`src/rtl/switch_conditioner_pkg.sv`:
```
// rtl/switch_conditioner_pkg.sv - lab board switch constants shared by the conditioner
package switch_conditioner_pkg;
   localparam int SC_WIDTH          = 10;
   localparam int SC_DEBOUNCE       = 4;
   localparam int SC_SYNC_STAGES    = 2;
endpackage

```
`src/rtl/switch_conditioner_debounce_bit.sv`:
```
// rtl/switch_conditioner_debounce_bit.sv - one switch bit: synchronizer, debounce counter, edge pulses
module debounce_bit
   import switch_conditioner_pkg::*;
#(
   parameter int DEBOUNCE_CYCLES = SC_DEBOUNCE
) (
   input  logic clk,
   input  logic reset,
   input  logic raw_i,
   output logic sw_o,
   output logic rise_o,
   output logic fall_o
);
   localparam int CW = (DEBOUNCE_CYCLES > 2) ? $clog2(DEBOUNCE_CYCLES) : 1;
   localparam logic [CW-1:0] CNT_MAX = CW'(DEBOUNCE_CYCLES - 1);

   logic [SC_SYNC_STAGES-1:0] sync_q;
   logic [CW-1:0]             cnt_q, cnt_d;
   logic                      sw_q, sw_d;
   logic                      rise_q, fall_q;
   logic                      s, load;

   assign s = sync_q[SC_SYNC_STAGES-1];

   // The counter only advances while s disagrees with sw, so it stops at CNT_MAX on the load.
   always_comb begin
      load  = 1'b0;
      cnt_d = '0;
      sw_d  = sw_q;
      if (s != sw_q) begin
         if (cnt_q == CNT_MAX) begin
            load = 1'b1;
            sw_d = s;
         end else begin
            cnt_d = cnt_q + CW'(1);
         end
      end
   end

   always_ff @(posedge clk) begin
      if (reset) begin
         sync_q <= '0;
         cnt_q  <= '0;
         sw_q   <= 1'b0;
         rise_q <= 1'b0;
         fall_q <= 1'b0;
      end else begin
         sync_q <= {sync_q[SC_SYNC_STAGES-2:0], raw_i};
         cnt_q  <= cnt_d;
         sw_q   <= sw_d;
         rise_q <= load & s;
         fall_q <= load & ~s;
      end
   end

   assign sw_o   = sw_q;
   assign rise_o = rise_q;
   assign fall_o = fall_q;
endmodule

```
`src/rtl/switch_conditioner.sv`:
```
// rtl/switch_conditioner.sv - debounces a bus of board switches and flags their edges
module switch_conditioner
   import switch_conditioner_pkg::*;
#(
   parameter int WIDTH           = SC_WIDTH,
   parameter int DEBOUNCE_CYCLES = SC_DEBOUNCE
) (
   input  logic             clk,
   input  logic             reset,
   input  logic [WIDTH-1:0] sw_raw,
   output logic [WIDTH-1:0] sw,
   output logic [WIDTH-1:0] rise,
   output logic [WIDTH-1:0] fall,
   output logic             changed
);
   for (genvar i = 0; i < WIDTH; i++) begin : g_bit
      debounce_bit #(
         .DEBOUNCE_CYCLES(DEBOUNCE_CYCLES)
      ) u_bit (
         .clk    (clk),
         .reset  (reset),
         .raw_i  (sw_raw[i]),
         .sw_o   (sw[i]),
         .rise_o (rise[i]),
         .fall_o (fall[i])
      );
   end

   // Built from registered pulses only, so it lines up with rise/fall.
   assign changed = |(rise | fall);
endmodule
```
`config.mk`:
```
export PLATFORM = asap7
export DESIGN_NAME = switch_conditioner
export DESIGN_NICKNAME = d
export VERILOG_FILES = /design/src/rtl/switch_conditioner_pkg.sv /design/src/rtl/switch_conditioner_debounce_bit.sv /design/src/rtl/switch_conditioner.sv
export SDC_FILE = /design/constraint.sdc
export NUM_CORES = 1
export LEC_CHECK = 0
export ABC_AREA = 1
export BUFFER_PORTS_ARGS = -buffer_cell BUFx2_ASAP7_75t_R
export CORE_MARGIN = 0.5
export CORE_UTILIZATION = 63
export CORNER = TC
export CTS_BUF_LIST = BUFx8_ASAP7_75t_R
export DETAILED_ROUTE_END_ITERATION = 7
export PLACE_DENSITY = 0.88
export SYNTH_ARGS = -nofsm -noshare
export SYNTH_HDL_FRONTEND = slang
export SYNTH_SLANG_ARGS = --single-unit
```
`constraint.sdc`:
```
# times in ps, capacitances in fF
create_clock -name clk -period 460 [get_ports clk]
set_input_delay 23 -clock clk [delete_from_list [all_inputs] [get_ports clk]]
set_output_delay 23 -clock clk [all_outputs]
set_load 2 [all_outputs]
```
==> results of run 1 <==
[kinds of logic (layout without fill, tap and decap cells)]
group,count (synthesis),in the layout
AND/OR/NAND/NOR,100,100
AO/OA/AOI/OAI,20,20
buffers and inverters,83,114
XOR/XNOR,14,14
flip-flops,70,70
[worst min-delay path: stages]
cell and delay, ps:
BUFx2 15, BUFx2 17, AND2x2 18
[layer usage]
layer,global-route usage (%),share of wire [%],wire (µm),up-vias
M1,-,-,-,909
M2,17.3,39,178,1081
M3,15.3,48,221,110
M4,3.50,8.3,38,27
M5,4.37,4.4,20,0
M6,0,0,0,0
M7,0,0,0,-
[sequential cells by signal, summed over array words and instances, names as in the netlist]
name / cells
g_bit.u_bit.rise_o: 10
g_bit.u_bit.sw_o: 10
g_bit.u_bit.sync_q: 20
g_bit.u_bit.cnt_q: 20
g_bit.u_bit.fall_o: 10
[timing repair]
action                    in CTS  in global routing
gates resized for setup        0                  0
hold buffers                  10                  0
hold endpoints to repair      10                  0
[placed cells by master (no fill, tap or decap)]
| master | n |
|---|---|
| AOI21x1 | 10 |
| NOR2x1 | 31 |
| AND3x1 | 14 |
| NAND3x1 | 1 |
| INVx1 | 49 |
| NAND2x1 | 16 |
| INVx2 | 1 |
| BUFx2 | 52 |
| AND4x1 | 2 |
| AND4x2 | 18 |
| XOR2x2 | 8 |
| DFFHQNx1 | 70 |
| INVx4 | 1 |
| AO21x1 | 6 |
| OAI21x1 | 4 |
| AND2x2 | 18 |
| XNOR2x2 | 6 |
| BUFx8 | 11 |
[Yosys cell counts (2+ instances only)]
| cell | instances | area (µm²) |
|---|---|---|
| NOR2x1 | 31 | 2.71 |
| XNOR2x2 | 6 | 0.962 |
| BUFx2 | 31 | 2.26 |
| AND4x2 | 18 | 2.10 |
| INVx1 | 46 | 2.01 |
| BUFx6f | 4 | 0.583 |
| OAI21x1 | 4 | 0.467 |
| XOR2x2 | 8 | 1.28 |
| AND3x1 | 14 | 1.22 |
| AO21x1 | 6 | 0.525 |
| AOI21x1 | 10 | 1.17 |
| AND4x1 | 2 | 0.204 |
| NAND2x1 | 16 | 1.40 |
| DFFHQNx1 | 70 | 20.4 |
| AND2x2 | 18 | 1.57 |
[path summary, 6_finish.rpt]
| path | from | slack [ps] | cells after the start | endpoint |
|---|---|---|---|---|
| worst max-delay path | g_bit[6].u_bit.rise_o | 231 | 6 | changed |
| worst min-delay path | sw_raw[0] | 8 | 3 | g_bit[0].u_bit.sync_q[0] |
| worst max register to register | g_bit[7].u_bit.sw_o | 299 | 3 | g_bit[7].u_bit.cnt_q[1] |
| worst min register to register | g_bit[3].u_bit.sync_q[0] | 48 | 1 | g_bit[3].u_bit.sync_q[1] |
[final cells by class]
class	count	area share (%)
Multi-Input combinational cell	134	31.4
Clock inverter	4	0.432
Tap cell	58	3.85
Sequential cell	70	46.5
Clock buffer	11	4.39
Inverter	47	4.78
Timing Repair Buffer	52	8.64
[metrics by stage]
step	utilization, %	hold WS, ps	total power, mW	worst slack, ps	instance area (µm²)
floorplan	-	30.0	0.203	304	39.3
global placement	66.9	46.9	0.204	245	41.0
detailed placement	66.9	46.9	0.204	243	41.0
CTS	71.6	7.46	0.342	229	43.9
global route	71.6	5.43	0.348	220	43.9
finish	71.6	7.69	0.341	231	43.9
[where the power goes]
part | internal, mW | total [mW] | switching, mW
clock network | 0.0823 | 0.141 | 0.0583
registers | 0.184 | 0.187 | 0.00279
logic | 0.00702 | 0.0132 | 0.00611
total | 0.273 | 0.341 | 0.0672
==> results.json, run 1 <==
{
  "outcome": "complete, no violations",
  "synth-compound-area-share_pct": 5.49,
  "gp_congestion": 0.518,
  "max_cap_viol_count": 0,
  "yosys.cell_types.count": 18,
  "routed-via-count": 2127,
  "num-fill-cells": 287,
  "worstSkewPairLatency_ps": 53,
  "fin_crit_ps": 229,
  "hpwl_um": 334,
  "grt_start_max_net_pins": 43,
  "diodes": 0,
  "setup_viol": 0,
  "ys.flop_type": "DFFHQNx1",
  "drc": 0,
  "io_pins": 43,
  "crit_type": "register to output port",
  "slew_viol_final": 0,
  "syn_avg_cell_area_um2": 0.137,
  "die_y_um": 8.90,
  "drtPass1Iterations": 2,
  "yosys_register_bits": 70,
  "postRouteAntennaNets": 0,
  "final.setup_skew_ps": 3.60,
  "wl_um": 459,
  "async_flop_share_pct": 0,
  "grt.total_usage_pct": 8.18,
  "syn_nets": 299,
  "path_delay_family": "simple AND/OR/NAND/NOR gates",
  "synth-xor-area-share_pct": 5.71,
  "startpoint_type": "register",
  "clk_pin_slew_ps": 14,
  "clk_path_buf_depth": 2,
  "fmax_mhz": 4370,
  "crit_arrival_ps": 206,
  "register_area_um2": 20.4,
  "num_rows": 29,
  "grt_pass1_wl_um": 798,
  "slew_headroom_pct": 62.7,
  "critPathMaxFanout": 2,
  "crit_chain": "NAND2x1 -> NOR2x1 -> NAND2x1 -> NOR2x1 -> NAND2x1 -> BUFx2",
  "grt_pass1_vias": 2026,
  "cts_buffers": 9,
  "port_buffers": 42,
  "synth-simple-area-share_pct": 23.9,
  "core_area_um2": 61.3,
  "final_cells": 376,
  "placed_cells": 351,
  "finalSetupTns_ps": 0,
  "die-area_um2": 79.2,
  "slowest_delay_ps": 57,
  "die_w_um": 8.90,
  "area_growth_pct": 11.6,
  "post-route-period-util_pct": 49.7,
  "drt-initial-drc-count": 33,
  "cp_common_cell": "NAND2x1",
  "layout-drive-gt1-share_pct": 36.2,
  "cts-htree-levels": 3,
  "synth_comb_area_leader": "simple AND/OR/NAND/NOR gates",
  "hold_path.class": "input port to register",
  "finalHoldViolCount": 0,
  "grt_overflow": 0,
  "rsz0062_at_grt": "false",
  "routedWlPerCell_um": 1.22,
  "crit_path_end_kind": "output port",
  "cts_sinks": 70,
  "tightest_slew_ps": 119,
  "cts_tree": "built",
  "start_util_pct": 64.1,
  "multi_input_area_um2": 13.8,
  "synth_area_um2": 39.3,
  "syn_inst": 287,
  "final_nets": 326,
  "routed_via_density": 5.66,
  "required_ps": 437,
  "cts_setup_buffers": 0,
  "ir_worst_vdd_v": 0.00232,
  "p_leak_nw": 39.6,
  "root_buffer": "BUFx8",
  "cellPowerDensity_nw_per_um2": 7760,
  "critical_path_buf_inv_count": 1,
  "ys_warn_count": 1,
  "seq_area_frac_synth_pct": 51.9,
  "slowest_stage": "DFFHQNx1",
  "synth_adder_area_share_pct": 0
}
No activity file was read; power rests on OpenSTA's default activity.
==> run 2, diff against run 1 <==
CORE_UTILIZATION = 53   (was 63)
PLACE_DENSITY = 0.79   (was 0.88)
clock period = 205 ps   (was 460 ps; I/O delays follow)
==> run 2 against run 1 <==
Against the previous run: the flow now finishes with violations (setup timing); flip-flop and latch count stayed put; design area up 3.7%; first-iteration DRC count shrank 6.1%; critical path depth unchanged; wire length increased by 2.2%; worst setup slack lost 240 ps; count of clock-buffer cells in the layout rose by 3; sequential power up 120%; clock skew is 0.56 ps lower; critical endpoint unchanged.
==> results.json, run 2 (synthesis results as in run 1) <==
{
  "num-fill-cells": 361,
  "wl_m4_um": 32,
  "max_cap_viol_count": 0,
  "crit_type": "register to output port",
  "hpwl_um": 332,
  "whs_path_depth": 4,
  "routed_via_density": 5.45,
  "slew_viol_final": 0,
  "final_cells": 394,
  "slowest_delay_ps": 55,
  "final.setup_skew_ps": 3.04,
  "routed-via-count": 2147,
  "critPathMaxFanout": 2,
  "r2r_slack_ps": 43,
  "register_area_um2": 20.4,
  "slew_headroom_pct": 71.6,
  "routedWlPerCell_um": 1.19,
  "ir_worst_vdd_v": 0.00651,
  "grt_start_max_net_pins": 43,
  "die-area_um2": 92.4,
  "cts_sinks": 70,
  "cts_tree": "built",
  "cts_buffers": 9,
  "failed_checks": "setup timing",
  "hold_path.class": "input port to register",
  "drc": 0,
  "die_w_um": 9.61,
  "wl_um": 469,
  "layout_common_cells": "70 x DFFHQNx1, 61 x BUFx2, 46 x INVx1",
  "start_util_pct": 55.0,
  "wl_m3_um": 227,
  "postRouteAntennaNets": 0,
  "clk_path_buf_depth": 2,
  "outcome": "finished, violations left",
  "fmax_mhz": 4700,
  "core_area_um2": 71.4,
  "drt-initial-drc-count": 31,
  "layout-drive-gt1-share_pct": 39.8,
  "die_y_um": 9.61,
  "setup_viol": 1,
  "fin_crit_ps": 213,
  "multi_input_area_um2": 13.8,
  "required_ps": 195,
  "post-route-period-util_pct": 104,
  "diodes": 0,
  "drtPass1Iterations": 3,
  "cp_common_cell": "NAND2x1",
  "worstSkewPairLatency_ps": 53,
  "grt_pass1_wl_um": 843,
  "port_buffers": 42,
  "layout_commonest_cell": "DFFHQNx1",
  "rsz0062_at_grt": "true",
  "io_pins": 43,
  "clk_pin_slew_ps": 16,
  "crit_path_end_kind": "output port",
  "finalSetupTns_ps": -7.76,
  "tightest_slew_ps": 90.9,
  "startpoint_type": "register",
  "fin_ws_ps": -7.76,
  "crit_arrival_ps": 203,
  "slowest_stage": "DFFHQNx1",
  "cellPowerDensity_nw_per_um2": 18200,
  "p_leak_nw": 41.6,
  "final_nets": 339,
  "grt_overflow": 0,
  "finalHoldViolCount": 0,
  "reg_top3": "g_bit.u_bit.cnt_q (20), g_bit.u_bit.sync_q (20)",
  "grt_pass1_vias": 2138,
  "root_buffer": "BUFx8",
  "num_rows": 31,
  "cts-htree-levels": 3,
  "placed_cells": 356,
  "gp_congestion": 0.517,
  "grt.total_usage_pct": 7.40,
  "r2r.worst_path.cells": 3,
  "wl_m2_um": 188,
  "area_growth_pct": 15.7,
  "crit_chain": "NAND2x1 -> NOR2x1 -> NAND2x1 -> NOR2x1 -> NAND2x1 -> BUFx3"
}
-- run 2: cell count changes in the layout (fill, tap and decap cells not counted), sizes merged --
| cell | change |
|---|---|
| BUF | +16 |
| INV | -2 |
-- run 2: where the power goes --
group          leakage (nW)  switching, mW  total [mW]  internal, mW
sequential             15.5        0.00621       0.418         0.412
combinational          22.7         0.0146      0.0331        0.0185
clock                  3.50          0.142       0.375         0.233
-- run 2: layout make-up --
cell class | instances | area share (%)
Sequential cell | 70 | 44.9
Tap cell | 62 | 3.97
Clock inverter | 2 | 0.321
Clock buffer | 14 | 5.38
Inverter | 47 | 4.62
Multi-Input combinational cell | 134 | 30.3
Timing Repair Buffer | 65 | 10.5
-- run 2: repair_timing --
| action | in CTS | in global routing |
|---|---|---|
| setup buffers | 2 | 0 |
| endpoints found under the setup margin | 1 | 1 |
| gates resized for setup | 1 | 0 |
| hold buffers | 20 | 0 |
| hold endpoints to repair | 10 | 0 |
| pin swaps | 3 | 2 |
-- run 2: path summary, 6_finish.rpt --
| check | start | endpoint |
|---|---|---|
| min reg2reg | g_bit[2].u_bit.sync_q[0] | g_bit[2].u_bit.sync_q[1] |
| max reg2reg | g_bit[7].u_bit.sw_o | g_bit[7].u_bit.cnt_q[1] |
| min | sw_raw[1] | g_bit[1].u_bit.sync_q[0] |
| max | g_bit[8].u_bit.rise_o | changed |
-- run 2: critical path: cells and delay by family, from the launching register on --
family	cells	cell delay, ps
buffers and inverters	1	19
DFF	1	55
and+or+nand+nor	5	76
-- run 2: per-stage QoR --
stage                     cell area [µm²]  power (mW)  setup slack, ps  hold slack [ps]  utilization, %
after floorplan                      39.3       0.455             48.8             17.3               -
after global placement               41.2       0.457             43.1             34.0            57.8
after detailed placement             41.2       0.458             42.3             34.2            57.8
after CTS                            45.5       0.830            -12.1             10.5            63.7
after global routing                 45.5       0.845            -19.2             9.92            63.7
final                                45.5       0.827            -7.76             11.2            63.7
-- run 2: metal layers --
layer | track usage (%) | vias to the layer above | share of wire (%)
M1 | - | 936 | -
M2 | 15.7 | 1105 | 40
M3 | 13.6 | 76 | 48
M4 | 3.20 | 30 | 6.8
M5 | 4.09 | 0 | 4.3
M6 | 0 | 0 | 0
M7 | 0 | - | 0
==> run 3, diff against run 2 <==
PLACE_DENSITY = unset   (was 0.79)
PLACE_DENSITY_LB_ADDON = 0.1   (was unset)
==> run 3 against run 2 <==
Against the previous run: the run still ends with setup timing unresolved; first-iteration DRC count decreased by 39%; critical endpoint unchanged; sequential share of layout area increased by 0.39 points; count of clock-buffer cells in the layout decreased by 2; cell count decreased by 0.51%; global-route usage decreased by 0.34 points; clock power decreased by 11%; design area decreased by 0.87%; non-clock buffer count unchanged; die area unchanged.
==> results.json, run 3 (synthesis results as in run 1) <==
{
  "cts_buffers": 9,
  "core_area_um2": 71.4,
  "cp-startpoint": "g_bit[8].u_bit.rise_o",
  "crit_type": "register to output port",
  "fin_ws_ps": -8.90,
  "slew_viol_final": 0,
  "final_area_um2": 45.1,
  "layout_commonest_cell": "DFFHQNx1",
  "grt_pass1_vias": 2061,
  "drc": 0,
  "worstSkewPairLatency_ps": 52,
  "finalHoldViolCount": 0,
  "cellPowerDensity_nw_per_um2": 17400,
  "die-area_um2": 92.4,
  "drt-initial-drc-count": 19,
  "routed-via-count": 2101,
  "failed_checks": "setup timing",
  "diodes": 0,
  "clk_path_buf_depth": 2,
  "power_switching_mw": 0.153,
  "postRouteAntennaNets": 0,
  "grt_overflow": 0,
  "startpoint_type": "register",
  "max_cap_viol_count": 0,
  "num-fill-cells": 373,
  "post-route-period-util_pct": 104,
  "clockPowerShare_pct": 42.3,
  "tightest_slew_ps": 82.9,
  "grt.total_usage_pct": 7.06,
  "outcome": "finished, violations left",
  "slew_headroom_pct": 74.1,
  "rsz0062_at_grt": "true",
  "port_buffers": 42,
  "clk_pin_slew_ps": 15,
  "fin_crit_ps": 214,
  "placed_cell_area_um2": 41.2,
  "die_y_um": 9.61,
  "ir_worst_vdd_v": 0.00463,
  "r2r_slack_ps": 47,
  "power.total_mw": 0.784,
  "layout_common_cells": "70 x DFFHQNx1, 61 x BUFx2, 47 x INVx1",
  "internal-power_mw": 0.630,
  "die_w_um": 9.61,
  "critPathCapture": "changed",
  "hold_path.class": "input port to register",
  "critPathMaxFanout": 2,
  "rr_endpoint": "g_bit[9].u_bit.cnt_q[1]",
  "num_rows": 31,
  "final.setup_skew_ps": 2.46,
  "fmax_mhz": 4680,
  "root_buffer": "BUFx8",
  "crit_path_end_kind": "output port",
  "wl_um": 461,
  "crit_arrival_ps": 204,
  "required_ps": 195,
  "io_pins": 43,
  "placed_cells": 356,
  "setup_viol": 1,
  "start_util_pct": 55.0,
  "area_growth_pct": 14.7,
  "hpwl_um": 326,
  "routedWlPerCell_um": 1.18,
  "drtPass1Iterations": 2,
  "crit-reg2reg-launch": "g_bit[9].u_bit.sw_o",
  "p_leak_nw": 41.1,
  "gp_congestion": 0.502,
  "final_cells": 392,
  "hold_start": "sw_raw[9]",
  "r2r.worst_path.cells": 3,
  "layout-drive-gt1-share_pct": 39.1,
  "cts_tree": "built",
  "grt_pass1_wl_um": 799,
  "finalSetupTns_ps": -8.90,
  "final_nets": 339,
  "seqPwrFrac_pct": 53.4,
  "grt_start_max_net_pins": 43,
  "routed_via_density": 5.36,
  "reg_top3": "g_bit.u_bit.cnt_q (20), g_bit.u_bit.sync_q (20)",
  "swShare_pct": 19.5,
  "cts_sinks": 70,
  "power_frac_comb_pct": 4.2,
  "cts-htree-levels": 3
}
==> run 3: cell types whose count changed in the layout (fill, tap and decap cells not counted) <==
cell   previous run  this run
BUFx8            14        12
INVx3             2         0
INVx1            46        47
INVx2             0         1
==> run 3: worst min-delay path by stage <==
stage                                     endpoint  depth (start not counted)
after floorplan           g_bit[0].u_bit.sync_q[0]                          1
after global routing      g_bit[2].u_bit.sync_q[0]                          4
final                     g_bit[9].u_bit.sync_q[0]                          4
after CTS                 g_bit[1].u_bit.sync_q[0]                          4
after global placement    g_bit[1].u_bit.sync_q[0]                          2
after detailed placement  g_bit[0].u_bit.sync_q[0]                          2
==> run 3: layout make-up <==
class	count	area, µm²	area share (%)
Timing Repair Buffer	65	4.80	10.6
Clock inverter	2	0.102	0.226
Multi-Input combinational cell	134	13.8	30.6
Inverter	47	2.10	4.66
Tap cell	62	1.81	4.01
Sequential cell	70	20.4	45.3
Clock buffer	12	2.10	4.66
==> run 3: metal layers <==
| layer | track usage (%) | wire [µm] |
|---|---|---|
| M5 | 4.33 | 24 |
| M3 | 13.5 | 225 |
| M4 | 2.65 | 25 |
| M2 | 14.4 | 185 |
| M7 | 0 | 0 |
| M6 | 0 | 0 |
==> run 3: repair_timing <==
action,4_1_cts,5_1_grt
hold buffers,20,0
pin swaps,1,1
gates resized for setup,1,0
gates cloned,0,0
endpoints found under the hold margin,10,0
endpoints found under the setup margin,1,1
setup buffers,2,0
==> run 3: stage by stage <==
| stage | utilization (%) | setup WS [ps] | hold slack [ps] |
|---|---|---|---|
| floorplan | - | 48.8 | 17.3 |
| global placement | 57.8 | 43.7 | 34.0 |
| detailed placement | 57.8 | 43.0 | 34.2 |
| CTS | 63.1 | -10.7 | 11.5 |
| global route | 63.1 | -20.4 | 10.3 |
| finish | 63.1 | -8.90 | 12.0 |
==> run 3: worst max-delay path, stage by stage (launching register included) <==
cell and delay [ps]:
DFFHQNx1 55, NAND2x1 19, NOR2x1 16, NAND2x1 15, NOR2x1 14, NAND2x1 12, BUFx3 19
==> run 3: power by group through the flow <==
stage / clock [mW] / combinational, mW / sequential [mW]
2_1_floorplan: 0 / 0.0248 / 0.430
3_3_place_gp: 0 / 0.0267 / 0.431
3_5_place_dp: 0 / 0.0269 / 0.431
4_1_cts: 0.334 / 0.0332 / 0.419
5_1_grt: 0.349 / 0.0348 / 0.419
6_report: 0.332 / 0.0331 / 0.419
